### src/rtl/pwm_cmd_if.sv
// Register command bus between a bus master and the PWM ramp sequencer.
// One-cycle access: write data lands next edge, read data is registered.
interface pwm_cmd_if #(
  parameter int DATA_W = 16,
  parameter int ADDR_W = 2
);
  logic              CmdVal;
  logic              CmdRW;
  logic [ADDR_W-1:0] CmdAddr;
  logic [DATA_W-1:0] CmdDataIn;
  logic [DATA_W-1:0] CmdDataOut;

  modport master (
    output CmdVal, CmdRW, CmdAddr, CmdDataIn,
    input  CmdDataOut
  );

  modport slave (
    input  CmdVal, CmdRW, CmdAddr, CmdDataIn,
    output CmdDataOut
  );
endinterface

### src/rtl/pwm_ramp_sequencer.sv
// Programs and sequences a PWM period/duty generator: duty ramps toward a
// clamped target in STEP increments, with all updates landing on period ticks.
module pwm_ramp_sequencer #(
  parameter int DATA_W  = 16,
  parameter int ADDR_W  = 2,
  parameter int DWELL_W = 8
) (
  input  logic              Clk,
  input  logic              Reset,
  pwm_cmd_if.slave          cmd,
  output logic              PwmStart,
  output logic              PwmOE,
  output logic [DATA_W-1:0] PwmPeriod,
  output logic [DATA_W-1:0] PwmDuty,
  output logic              Busy,
  output logic              Done
);

  localparam logic [ADDR_W-1:0] A_CTRL   = ADDR_W'(0);
  localparam logic [ADDR_W-1:0] A_PERIOD = ADDR_W'(1);
  localparam logic [ADDR_W-1:0] A_TARGET = ADDR_W'(2);
  localparam logic [ADDR_W-1:0] A_RAMP   = ADDR_W'(3);

  typedef enum logic [1:0] {S_IDLE, S_RUN, S_RAMP} state_e;

  state_e              state_q, state_d;
  logic                en_q, oe_q;
  logic [DATA_W-1:0]   period_q, target_q;
  logic [7:0]          step_q;
  logic [DWELL_W-1:0]  dwell_q;
  logic [DATA_W-1:0]   cnt_q, cnt_d;
  logic [DATA_W-1:0]   cur_q, cur_d;
  logic [DWELL_W-1:0]  dw_q, dw_d;
  logic [DATA_W-1:0]   pwm_period_q, pwm_period_d;
  logic [DATA_W-1:0]   pwm_duty_q, pwm_duty_d;
  logic [DATA_W-1:0]   rdata_q, rdata_d;
  logic                done_q, done_d;

  logic                wr, rd, wr_ctrl, ctrl_on, ctrl_off, go, tick;
  logic [DATA_W-1:0]   eff_tgt;

  // Move one STEP toward the target, landing exactly on it rather than past it.
  function automatic logic [DATA_W-1:0] step_toward(
    input logic [DATA_W-1:0] cur,
    input logic [DATA_W-1:0] tgt,
    input logic [7:0]        step
  );
    logic [DATA_W-1:0] step_w;
    step_w = DATA_W'(step);
    if (step == 8'd0)
      return tgt;
    else if (tgt > cur)
      return ((tgt - cur) <= step_w) ? tgt : cur + step_w;
    else
      return ((cur - tgt) <= step_w) ? tgt : cur - step_w;
  endfunction

  assign wr       = cmd.CmdVal & cmd.CmdRW;
  assign rd       = cmd.CmdVal & ~cmd.CmdRW;
  assign wr_ctrl  = wr && (cmd.CmdAddr == A_CTRL);
  assign ctrl_on  = wr_ctrl & cmd.CmdDataIn[0];
  assign ctrl_off = wr_ctrl & ~cmd.CmdDataIn[0];
  assign go       = ctrl_on & cmd.CmdDataIn[2];

  assign eff_tgt  = (target_q > period_q) ? period_q : target_q;
  // Tick follows the applied period so a new PERIOD only takes hold at a boundary.
  assign tick     = (state_q != S_IDLE) &&
                    ((pwm_period_q == '0) || (cnt_q == pwm_period_q - DATA_W'(1)));

  always_comb begin
    state_d      = state_q;
    cnt_d        = cnt_q;
    cur_d        = cur_q;
    dw_d         = dw_q;
    pwm_period_d = pwm_period_q;
    pwm_duty_d   = pwm_duty_q;
    done_d       = 1'b0;
    rdata_d      = rdata_q;

    if (state_q != S_IDLE)
      cnt_d = tick ? '0 : cnt_q + DATA_W'(1);

    case (state_q)
      S_IDLE: begin
        cur_d = '0;
        if (ctrl_on) state_d = go ? S_RAMP : S_RUN;
      end
      S_RUN: begin
        if (go) state_d = S_RAMP;
      end
      S_RAMP: begin
        if (!go && tick) begin
          if (cur_q == eff_tgt) begin
            done_d  = 1'b1;
            state_d = S_RUN;
          end else if (dw_q == dwell_q) begin
            cur_d = step_toward(cur_q, eff_tgt, step_q);
            dw_d  = '0;
            if (cur_d == eff_tgt) begin
              done_d  = 1'b1;
              state_d = S_RUN;
            end
          end else begin
            dw_d = dw_q + DWELL_W'(1);
          end
        end
      end
      default: state_d = S_IDLE;
    endcase

    if (go) dw_d = '0;

    if (tick) begin
      pwm_period_d = period_q;
      pwm_duty_d   = cur_d;
    end

    // Disable wins over any ramp activity in the same cycle.
    if (ctrl_off) begin
      state_d      = S_IDLE;
      cnt_d        = '0;
      cur_d        = '0;
      dw_d         = '0;
      pwm_period_d = '0;
      pwm_duty_d   = '0;
      done_d       = 1'b0;
    end

    if (rd) begin
      case (cmd.CmdAddr)
        A_CTRL:   rdata_d = DATA_W'({(state_q == S_RAMP), 1'b0, oe_q, en_q});
        A_PERIOD: rdata_d = period_q;
        A_TARGET: rdata_d = target_q;
        A_RAMP:   rdata_d = DATA_W'({dwell_q, step_q});
        default:  rdata_d = '0;
      endcase
    end
  end

  always_ff @(posedge Clk) begin
    if (Reset) begin
      state_q      <= S_IDLE;
      en_q         <= 1'b0;
      oe_q         <= 1'b0;
      period_q     <= '0;
      target_q     <= '0;
      step_q       <= '0;
      dwell_q      <= '0;
      cnt_q        <= '0;
      cur_q        <= '0;
      dw_q         <= '0;
      pwm_period_q <= '0;
      pwm_duty_q   <= '0;
      rdata_q      <= '0;
      done_q       <= 1'b0;
    end else begin
      if (wr_ctrl) begin
        en_q <= cmd.CmdDataIn[0];
        oe_q <= cmd.CmdDataIn[1];
      end
      if (wr && (cmd.CmdAddr == A_PERIOD)) period_q <= cmd.CmdDataIn;
      if (wr && (cmd.CmdAddr == A_TARGET)) target_q <= cmd.CmdDataIn;
      if (wr && (cmd.CmdAddr == A_RAMP)) begin
        step_q  <= cmd.CmdDataIn[7:0];
        dwell_q <= cmd.CmdDataIn[8 +: DWELL_W];
      end
      state_q      <= state_d;
      cnt_q        <= cnt_d;
      cur_q        <= cur_d;
      dw_q         <= dw_d;
      pwm_period_q <= pwm_period_d;
      pwm_duty_q   <= pwm_duty_d;
      rdata_q      <= rdata_d;
      done_q       <= done_d;
    end
  end

  assign PwmStart       = en_q;
  assign PwmOE          = en_q & oe_q;
  assign PwmPeriod      = pwm_period_q;
  assign PwmDuty        = pwm_duty_q;
  assign Busy           = (state_q == S_RAMP);
  assign Done           = done_q;
  assign cmd.CmdDataOut = rdata_q;

endmodule

### src/flat_wrapper.sv
// flat-port wrapper written by rule: the top's interface ports become plain ports
module pwm_ramp_sequencer_flat 
#(
  parameter int DATA_W  = 16,
  parameter int ADDR_W  = 2,
  parameter int DWELL_W = 8
)
  (Clk, Reset, PwmStart, PwmOE, PwmPeriod, PwmDuty, Busy, Done, cmd_CmdVal, cmd_CmdRW, cmd_CmdAddr, cmd_CmdDataIn, cmd_CmdDataOut);
  pwm_cmd_if #(.DATA_W(DATA_W), .ADDR_W(ADDR_W)) cmd_i ();
  input  logic Clk;
  input  logic Reset;
  output logic PwmStart;
  output logic PwmOE;
  output logic [DATA_W-1:0] PwmPeriod;
  output logic [DATA_W-1:0] PwmDuty;
  output logic Busy;
  output logic Done;
  input wire logic [$bits(cmd_i.CmdVal)-1:0] cmd_CmdVal;
  input wire logic [$bits(cmd_i.CmdRW)-1:0] cmd_CmdRW;
  input wire logic [$bits(cmd_i.CmdAddr)-1:0] cmd_CmdAddr;
  input wire logic [$bits(cmd_i.CmdDataIn)-1:0] cmd_CmdDataIn;
  output wire logic [$bits(cmd_i.CmdDataOut)-1:0] cmd_CmdDataOut;
  assign cmd_i.CmdVal = cmd_CmdVal;
  assign cmd_i.CmdRW = cmd_CmdRW;
  assign cmd_i.CmdAddr = cmd_CmdAddr;
  assign cmd_i.CmdDataIn = cmd_CmdDataIn;
  assign cmd_CmdDataOut = cmd_i.CmdDataOut;
  pwm_ramp_sequencer #(.DATA_W(DATA_W), .ADDR_W(ADDR_W), .DWELL_W(DWELL_W)) u_core (.Clk(Clk), .Reset(Reset), .cmd(cmd_i), .PwmStart(PwmStart), .PwmOE(PwmOE), .PwmPeriod(PwmPeriod), .PwmDuty(PwmDuty), .Busy(Busy), .Done(Done));
endmodule
### config.mk
export PLATFORM = ihp-sg13g2
export DESIGN_NAME = pwm_ramp_sequencer_flat
export DESIGN_NICKNAME = d
export VERILOG_FILES = /design/src/rtl/pwm_cmd_if.sv /design/src/rtl/pwm_ramp_sequencer.sv /design/src/flat_wrapper.sv
export SDC_FILE = /design/constraint.sdc
export NUM_CORES = 1
export LEC_CHECK = 0
export ABC_AREA = 1
export BUFFER_PORTS_ARGS = -buffer_cell sg13g2_buf_2
export CAP_MARGIN = 20
export CORE_MARGIN = 22
export CORE_UTILIZATION = 25
export DETAILED_ROUTE_END_ITERATION = 10
export PLACE_DENSITY = 0.53
export SLEW_MARGIN = 10
export SYNTH_ARGS = -nofsm -noshare
export SYNTH_HDL_FRONTEND = slang
export SYNTH_SLANG_ARGS = --single-unit
### constraint.sdc
create_clock -name Clk -period 3.1 [get_ports Clk]
set_input_delay 0.31 -clock Clk [delete_from_list [all_inputs] [get_ports Clk]]
set_output_delay 0.31 -clock Clk [all_outputs]
set_load 0.01 [all_outputs]
# Word-level counts from Yosys, hierarchy flattened
# Index checks and enable logic that the tools add are counted.
# Widths: inputs -> output; s select.
# word_totals
inputBits	22
output_inout_bits	52
wordCells	95
reg_bits	141
# op_classes
eq_ne	14
magnitude_cmp	4
n_mux	27
add_sub_neg	7
bitwise	11
n_reduce_logical	18
# op_table
op	count
$mux 16	13
$pmux 16 s4	1
$eq 16x16->1	3
$gt 16x16->1	2
$le 16x8->1	2
$pmux 16 s2	1
$sub 16x16->16	2
$add 16x1->16 const B	1
$add 16x8->16	1
$logic_not 16->1	1
$sub 16x1->16 const B	1
$sub 16x8->16	1
$mux 2	7
$add 8x1->8 const B	1
$eq 8x8->1	1
$logic_not 8->1	1
$mux 8	1
$and 1x1->1	6
$eq 2x2->1 const B	3
$logic_and 1x1->1	6
$ne 2x1->1 const B	3
$ne 3x1->1 const B	2
$pmux 2 s3	1
$not 1->1	5
11 further kinds	15

# Depth between registers and ports, before layout
# Gate-level depths: netlist of the first run.
# logic_depth
ltp_word	17
depth_mapped	47
depth_no_buf	43

# Worst setup path before layout of the first run
# OpenSTA, ideal clock, no wires.
# synth_timing
kind	reg2reg
from	reg u_core.period_q[10]
to	reg u_core.state_q[0]
stages_incl_launch_ff	43
period_less_slack_ns	3.121
t_required_ns	2.976
t_arrival_ns	2.996
setup_slack_ns	-0.021
setup_time_ns	0.124
path_buffers	4
cell_sequence	dfrbpq_1 > inv_4 > nand2_1 > nand2_1 > nor2_2 > nand2_2 > nor2_2 > nand3_1 > nand3_1 > buf_8 > nand2_2 > buf_8 > nand2_2 > nand2_2 > xnor2_1 > inv_2 > nor2_2 > inv_1 > (+7 left out) > nand2_2 > nor2b_2 > buf_8 > nand2_2 > buf_8 > nand2_2 > nand3_1 > nand2_2 > nor2_1 > nor2_1 > nand2_2 > nor2_2 > nand2_2 > nor2_2 > nand2_2 > nand2_2 > nand2_2 > a21oi_2
# synth_via
elab_chain_cells	14
elab_cells_between_ends	23
classes_between	2 x add/sub; 4 x order compare; 4 x eq/ne; 12 x mux; 1 x reduce/logical
# synth_lines
item	line	text
from (decl)	pwm_ramp_sequencer.sv:28	logic [DATA_W-1:0] period_q, target_q;
from (signal assigned)	pwm_ramp_sequencer.sv:161	if (wr && (cmd.CmdAddr == A_PERIOD)) period_q <= cmd.CmdDataIn;
$gt 16x16->1	pwm_ramp_sequencer.sv:65	assign eff_tgt = (target_q > period_q) ? period_q : target_q;
$mux 16 (*)	pwm_ramp_sequencer.sv:65	
$sub 16x16->16 (on tied branches)	pwm_ramp_sequencer.sv:55, pwm_ramp_sequencer.sv:53	
$le 16x8->1 (on tied branches)	pwm_ramp_sequencer.sv:55, pwm_ramp_sequencer.sv:53	
$mux 16 (on tied branches)	pwm_ramp_sequencer.sv:55, pwm_ramp_sequencer.sv:53	
$mux 16	pwm_ramp_sequencer.sv:52	else if (tgt > cur)
$mux 16	pwm_ramp_sequencer.sv:50	if (step == 8'd0)
$mux 16	pwm_ramp_sequencer.sv:96	end else if (dw_q == dwell_q) begin
$mux 16	pwm_ramp_sequencer.sv:93	if (cur_q == eff_tgt) begin
$mux 16	pwm_ramp_sequencer.sv:92	if (!go && tick) begin
$mux 16	pwm_ramp_sequencer.sv:83	case (state_q)
$eq 16x16->1	pwm_ramp_sequencer.sv:99	if (cur_d == eff_tgt) begin
$ne 3x1->1 (no line)	n/a	
$reduce_and 5->1 (no line)	n/a	
to (signal assigned)	pwm_ramp_sequencer.sv:167	state_q <= state_d;
to (decl)	pwm_ramp_sequencer.sv:26	state_e state_q, state_d;
# Every way passes the cells marked *; elsewhere a longest branch is shown, timed or not. The select of a mux whose other input is x is not followed.
# A chain may end at the register's enable or synchronous reset.

# Final worst setup path of the first run
# layout_timing
from	reg u_core.target_q[9]
to	reg u_core.state_q[0]
# layout_via
elab_chain_cells	14
elab_cells_between_ends	23
classes_between	2 x add/sub; 4 x order compare; 4 x eq/ne; 12 x mux; 1 x reduce/logical
# layout_lines
item	line	text
from (decl)	pwm_ramp_sequencer.sv:28	
from (signal assigned)	pwm_ramp_sequencer.sv:162	if (wr && (cmd.CmdAddr == A_TARGET)) target_q <= cmd.CmdDataIn;
$gt 16x16->1	pwm_ramp_sequencer.sv:65	
$mux 16 (*)	pwm_ramp_sequencer.sv:65	
$sub 16x16->16 (on tied branches)	pwm_ramp_sequencer.sv:55, pwm_ramp_sequencer.sv:53	
$le 16x8->1 (on tied branches)	pwm_ramp_sequencer.sv:55, pwm_ramp_sequencer.sv:53	
$mux 16 (on tied branches)	pwm_ramp_sequencer.sv:55, pwm_ramp_sequencer.sv:53	
$mux 16	pwm_ramp_sequencer.sv:52	
$mux 16	pwm_ramp_sequencer.sv:50	
$mux 16	pwm_ramp_sequencer.sv:96	
$mux 16	pwm_ramp_sequencer.sv:93	
$mux 16	pwm_ramp_sequencer.sv:92	
$mux 16	pwm_ramp_sequencer.sv:83	
$eq 16x16->1	pwm_ramp_sequencer.sv:99	
$ne 3x1->1 (no line)	n/a	
$reduce_and 5->1 (no line)	n/a	
# Marked as above.

==> flow_summary_export.csv, run 1 <==
group,metric,value,unit
run_status,outcome,"finished, violations left",
run_status,violations,"fanout limit, setup timing",
worst_setup_path,setup.worst_path.start_class,"register",
timing,worst_pin_slew,669.8,ps
finish,num-nets-final,2370,
grt,grt_pass1_vias,12739,
die,num_io_pins,74,
synthesis,synth_ff_type,"dfrbpq_1",
timing,setup_violations,37,
clock_tree,clock-sinks,141,
grt,antenna_found_initial,0,
die,die_w,326.1,µm
die,die_area,106300,µm²
clock_tree,cts_root_buf,"buf_16",
worst_setup_path,critical_path_class,"register to register",
flow_run,drv_cap,0,
worst_setup_path,critical_path_buf_inv_count,9,
clock_tree,clkLatencyLatePin,320,ps
worst_setup_path,critical_path_arrival,3680,ps
worst_setup_path,max_stage_delay,200,ps
detailed_routing,drc,0,
synthesis,ys_warn_count,1,
worst_setup_path,cp_slowest_cell,"dfrbpq_1",
synthesis,ys_ff_latch,141,
detailed_routing,firstDrtPassIters,4,
placement,gp_congestion,0.4940,
synthesis,ys_types,33,
clock_tree,cts_tree,"done",
placement,portBuffers,73,
pwr,ir_drop,12130,µV
worst_setup_path,crit_top_cell,"nand3_1",
timing,tns,-9486,ps
die,initial_core_util,0.2524,
detailed_routing,drt_iter0_markers,538,
clock_tree,hold_buffers,0,
timing,timing.hold.ws,188.6,ps
min_path,hp-class,"input port to register",
detailed_routing,ant_nets,0,
placement,dp_hpwl,46440,µm
clock_tree,htree_levels,5,
timing,fin_worst_skew,39.23,ps
worst_setup_path,crit_family,"simple AND/OR/NAND/NOR gates",
die,die_y,326.1,µm
clock_tree,numCtsBuffers,49,
grt,grt_max_degree,17,
finish,area_growth,42.70,%
detailed_routing,drt-total-wl,57630,µm
clock_tree,clk_pin_slew_worst_paths,20,ps
finish,mostFrequentLayoutCells,"buf_1 (445), nand2_1 (218), inv_1 (177), o21ai_1 (166), a21oi_1 (148)",
finish,diodes,0,
grt,grt-ovfl-total,0,
worst_setup_path,critPathMaxFanout,8,
die,tap_cells,0,
timing,drv_slew,0,
synthesis,ys_seq_area_frac,0.3473,
placement,pre_cts_ws,-459.5,ps
worst_setup_path,r2r_setup_slack,-430,ps
detailed_routing,via_per_inst,5.414,
detailed_routing,wl_metal3,26210,µm
finish,nFillCells,5373,
grt,grt_usage,0.07008,
timing,max_freq,283.5,MHz
synthesis,synthesis.area,19890,µm²
timing,period_share,1.138,
timing,drv_fanout,1,
detailed_routing,wl_metal2,29130,µm
die,rows,74,
timing,rsz0062_at_grt,"true",
detailed_routing,num_vias,12771,
timing,maxSlewHeadroom,0.7329,
pwr,power_leakage,3280,nW
clock_tree,clk_path_buf_depth,3,
detailed_routing,avgRoutedWirePerCell,24.43,µm
pwr,power_density,305.8,nW/µm²
worst_setup_path,cp.required,3260,ps
synthesis,avgSynthCellArea,12.18,µm²
detailed_routing,route.metal4.wl,2291,µm
finish,layout_commonest_cell,"buf_1",
die,fp.coreArea,78810,µm²
synthesis,syn_inst,1633,
timing,period_minus_slack,3527,ps
detailed_routing,dr.max_layer_used,"Metal4",
worst_setup_path,critPathCaptureType,"register",
timing,setup_ws,-426.9,ps
finish,drive_gt1_frac,0.2281,
grt,grt_pass1_wl,86590,µm
timing,hold_viol,0,
==> layer usage <==
metal,track usage,up-vias
Metal1,-,6723
Metal2,0.1670,5709
Metal3,0.1175,339
Metal4,0.0006808,0
Metal5,0,-
==> power by group <==
group,internal [mW],switching [mW]
sequential,2.54,0.0312
clock,2.30,0.828
combinational,1.27,1.70
==> final cells by class <==
class / instances / area, µm² / area share
flip-flops and latches: 141 / 6933 / 0.2442
tie cells: 141 / 1023 / 0.03605
multi-input cells: 1203 / 11620 / 0.4092
inverters: 209 / 1248 / 0.04398
clock buffers: 49 / 2223 / 0.07830
clock inverters: 13 / 70.76 / 0.002493
repair buffers: 603 / 5271 / 0.1857
==> sequential cells by signal (all words and copies together) (netlist names) <==
register and cells:
u_core.PwmPeriod 16, u_core.cmd.CmdDataOut 16, u_core.period_q 16, u_core.dw_q 8
u_core.Done 1, u_core.state_q 2, u_core.cur_q 16, u_core.target_q 16
u_core.PwmStart 1, u_core.cnt_q 16, u_core.oe_q 1, u_core.PwmDuty 16
u_core.dwell_q 8, u_core.step_q 8
==> cell usage after synthesis (30+ instances only) <==
| cell type | instances | area (µm²) |
|---|---|---|
| nand2_1 | 285 | 2068 |
| inv_1 | 184 | 1002 |
| a21oi_1 | 176 | 1597 |
| o21ai_1 | 166 | 1506 |
| dfrbpq_1 | 141 | 6907 |
| nor2_1 | 133 | 965.3 |
| nand3_1 | 110 | 997.9 |
| nand2_2 | 72 | 783.8 |
| xnor2_1 | 63 | 914.5 |
| buf_1 | 58 | 420.9 |
| a22oi_1 | 40 | 433.9 |
| nor2_2 | 36 | 391.9 |
| nor3_1 | 30 | 272.2 |
==> through the flow <==
step                      instances  power, mW  utilization  instance area (µm²)
after CTS                      2320      8.498       0.3503                27610
after detailed placement       2194      5.093       0.3090                24350
after floorplan                1773      4.094            -                20910
final                          2359      8.679       0.3601                28380
after global placement         2194      5.090       0.3090                24350
after global routing           2359      9.100       0.3601                28380
==> cell families (layout without fill, tap and decap cells) <==
family / after synthesis / count (layout) / share of synthesized area
AO/OA/AOI/OAI: 399 / 399 / 0.1899
XOR/XNOR: 76 / 76 / 0.05546
buffers and inverters: 288 / 874 / 0.09907
flip-flops: 141 / 141 / 0.3473
other: 1 / 141 / 0.0003649
AND/OR/NAND/NOR: 728 / 728 / 0.3079
==> repair_timing <==
item,4_1_cts,5_1_grt
setup buffers,67,54
endpoints found under the setup margin,38,72
pin swaps,53,122
gates resized for setup,101,130
==> worst reg2reg max path, delay by kind of cell, from the launching register on <==
kind            cells  stage delay, ps
flops               1             200
buf+inv             9             700
simple gates       27            2110
compound gates      3             340
==> final timing paths <==
| check | startpoint | endpoint | cells after the start |
|---|---|---|---|
| setup / recovery | u_core.target_q[9]$_SDFFE_PP0P_ | u_core.state_q[0]$_SDFFE_PP0P_ | 39 |
| hold / removal | cmd_CmdDataIn[9] | u_core.dwell_q[1]$_SDFFE_PP0P_ | 3 |
| setup reg to reg | u_core.target_q[9]$_SDFFE_PP0P_ | u_core.state_q[0]$_SDFFE_PP0P_ | 39 |
| hold reg to reg | u_core.PwmDuty[4]$_SDFFE_PP0P_ | u_core.PwmDuty[4]$_SDFFE_PP0P_ | 2 |
Power figures use the tool's default switching activity.
==> run 2, diff against run 1 <==
Settings changed: CORE_UTILIZATION 25 to 44, PLACE_DENSITY 0.53 to 0.76.
==> run 2 against run 1 <==
  * The flow still finishes with violations (fanout limit, setup timing)
  * Sequential share of layout area increased by 0.83 points
  * Wire length decreased by 2.1%
  * Worst hold slack got worse by 63 ps
  * Via count increased by 6.2%
  * Combinational power decreased by 3%
  * Worst setup slack got worse by 58 ps
  * Critical path type unchanged
==> flow_summary_export.csv, run 2 (synthesis gave the netlist of run 1 again) <==
group,metric,value,unit
run_status,outcome,"finished, violations left",
run_status,violations,"fanout limit, setup timing",
grt,grt_pass1_wl,84980,µm
placement,pre_cts_ws,-454.4,ps
clock_tree,hold_buffers,0,
placement,dp_hpwl,42110,µm
finish,fin_util,0.6126,
placement,portBuffers,73,
grt,grt_pass1_vias,12768,
clock_tree,clk_pin_slew_worst_paths,30,ps
finish,area_growth,38.31,%
timing,period_minus_slack,3585,ps
min_path,hold_start,"cmd_CmdDataIn[14]",
pwr,power_leakage,1277,nW
worst_setup_path,rr_endpoint,"u_core.cur_q[6]$_SDFF_PP0_",
timing,rsz0062_at_grt,"true",
timing,maxSlewHeadroom,0.7221,
die,fp.coreArea,44910,µm²
detailed_routing,drc,0,
worst_setup_path,critPathCaptureType,"register",
worst_setup_path,rr_startpoint,"u_core.target_q[2]$_SDFFE_PP0P_",
worst_setup_path,critical_path_arrival,3830,ps
clock_tree,htree_levels,5,
die,die_area,65850,µm²
worst_setup_path,cp.required,3350,ps
timing,period_share,1.157,
timing,max_freq,278.9,MHz
worst_setup_path,crit_top_cell,"buf_1",
detailed_routing,num_vias,13562,
timing,setup_violations,40,
timing,drv_fanout,1,
finish,mostFrequentLayoutCells,"buf_1 (436), nand2_1 (206), inv_1 (179), o21ai_1 (166), a21oi_1 (155)",
detailed_routing,drt_iter0_markers,976,
timing,fin_worst_skew,12.31,ps
flow_run,drv_cap,0,
grt,grt_usage,0.1099,
finish,layout_commonest_cell,"buf_1",
finish,nFillCells,2378,
worst_setup_path,r2r_setup_slack,-490,ps
worst_setup_path,cp_slowest_cell,"dfrbpq_2",
clock_tree,clkLatencyLatePin,380,ps
detailed_routing,via_per_inst,5.793,
die,die_y,256.6,µm
die,tap_cells,0,
detailed_routing,ant_nets,0,
detailed_routing,avgRoutedWirePerCell,24.10,µm
finish,finalInstanceArea,27510,µm²
die,die_w,256.6,µm
detailed_routing,drt-total-wl,56420,µm
timing,setup_ws,-485.2,ps
worst_setup_path,worst_r2r_path_depth,36,
finish,drive_gt1_frac,0.2320,
finish,multiInputGateArea,11630,µm²
die,rows,56,
timing,drv_slew,0,
clock_tree,clock-sinks,141,
clock_tree,clk_path_buf_depth,3,
die,num_io_pins,74,
clock_tree,numCtsBuffers,49,
worst_setup_path,setup.worst_path.start_class,"register",
clock_tree,cts_root_buf,"buf_8",
timing,worst_pin_slew,696.7,ps
pwr,ir_drop,15750,µV
grt,antenna_found_initial,0,
grt,grt-ovfl-total,0,
die,initial_core_util,0.4429,
pwr,power_density,281.0,nW/µm²
worst_setup_path,critical_path_class,"register to register",
worst_setup_path,critPathMaxFanout,8,
min_path,hold-path-endpoint,"u_core.dwell_q[6]$_SDFFE_PP0P_",
grt,grt_max_degree,17,
worst_setup_path,max_stage_delay,200,ps
placement,gp_congestion,0.5225,
finish,seqCellArea,6947,µm²
clock_tree,cts_tree,"done",
finish,num-nets-final,2352,
min_path,hp-class,"input port to register",
detailed_routing,firstDrtPassIters,5,
placement,placed_area,24050,µm²
finish,diodes,0,
timing,timing.hold.ws,126.0,ps
min_path,hold_depth,3,
timing,hold_viol,0,
[run 2: cell count changes in the layout (fill, tap and decap cells not counted), moves of 3 or more]
cell | before | now
nand2_2 | 139 | 151
dfrbpq_1 | 127 | 119
buf_1 | 445 | 436
a21oi_1 | 148 | 155
buf_16 | 51 | 19
buf_8 | 32 | 60
nand2_1 | 218 | 206
inv_4 | 5 | 8
inv_2 | 39 | 34
dfrbpq_2 | 14 | 22
buf_2 | 111 | 108
a21oi_2 | 40 | 33
[run 2: power by group]
part / switching, mW / total, mW / internal (mW)
combinational: 1.68 / 2.89 / 1.21
sequential: 0.0306 / 2.57 / 2.54
clock: 0.721 / 2.27 / 1.54
[run 2: final cells by class]
cell class	instances	area share
Timing Repair Buffer	585	0.1845
Tie cell	141	0.03720
Sequential cell	141	0.2525
Clock buffer	49	0.05467
Clock inverter	13	0.002572
Inverter	209	0.04564
Multi-Input combinational cell	1203	0.4229
[run 2: how the worst max path moves through the flow]
stage          slack [ps]                        endpoint                              from
3_5_place_dp         -450  u_core.state_q[0]$_SDFFE_PP0P_  u_core.target_q[11]$_SDFFE_PP0P_
2_1_floorplan           2  u_core.state_q[0]$_SDFFE_PP0P_   u_core.period_q[9]$_SDFFE_PP0P_
4_1_cts              -290  u_core.state_q[0]$_SDFFE_PP0P_   u_core.period_q[6]$_SDFFE_PP0P_
3_3_place_gp         -360          u_core.Done$_SDFF_PP0_  u_core.target_q[12]$_SDFFE_PP0P_
6_report             -490      u_core.cur_q[6]$_SDFF_PP0_   u_core.target_q[2]$_SDFFE_PP0P_
5_1_grt              -710      u_core.cur_q[6]$_SDFF_PP0_   u_core.target_q[2]$_SDFFE_PP0P_
[run 2: stage by stage]
stage               cells  power (mW)  setup TNS [ps]
floorplan            1773       4.094               0
global placement     2172       4.929           -5044
detailed placement   2172       4.988           -8927
CTS                  2309       7.473           -5987
global route         2341       8.084          -21990
finish               2341       7.730          -12780
[run 2: routing by layer]
layer | global-route usage | wire length [µm] | vias up
Metal5 | 0 | 156 | -
Metal1 | - | - | 6700
Metal2 | 0.2807 | 28310 | 6109
Metal4 | 0.006125 | 4542 | 12
Metal3 | 0.1662 | 23410 | 741
[run 2: repair_timing]
| item | in CTS | in global routing |
|---|---|---|
| resized for setup | 142 | 117 |
| endpoints found under the setup margin | 42 | 67 |
| pin swaps | 112 | 102 |
| hold endpoints to repair | 0 | 0 |
| setup buffers | 103 | 43 |
[run 2: critical path, delay by kind of cell (launching register included)]
| kind | cells | cell delay [ps] |
|---|---|---|
| DFF | 1 | 200 |
| xor gates and xnor gates | 1 | 100 |
| buffers and inverters | 12 | 1110 |
| AOI/OAI and AO/OA | 8 | 720 |
| and+or+nand+nor | 15 | 1320 |
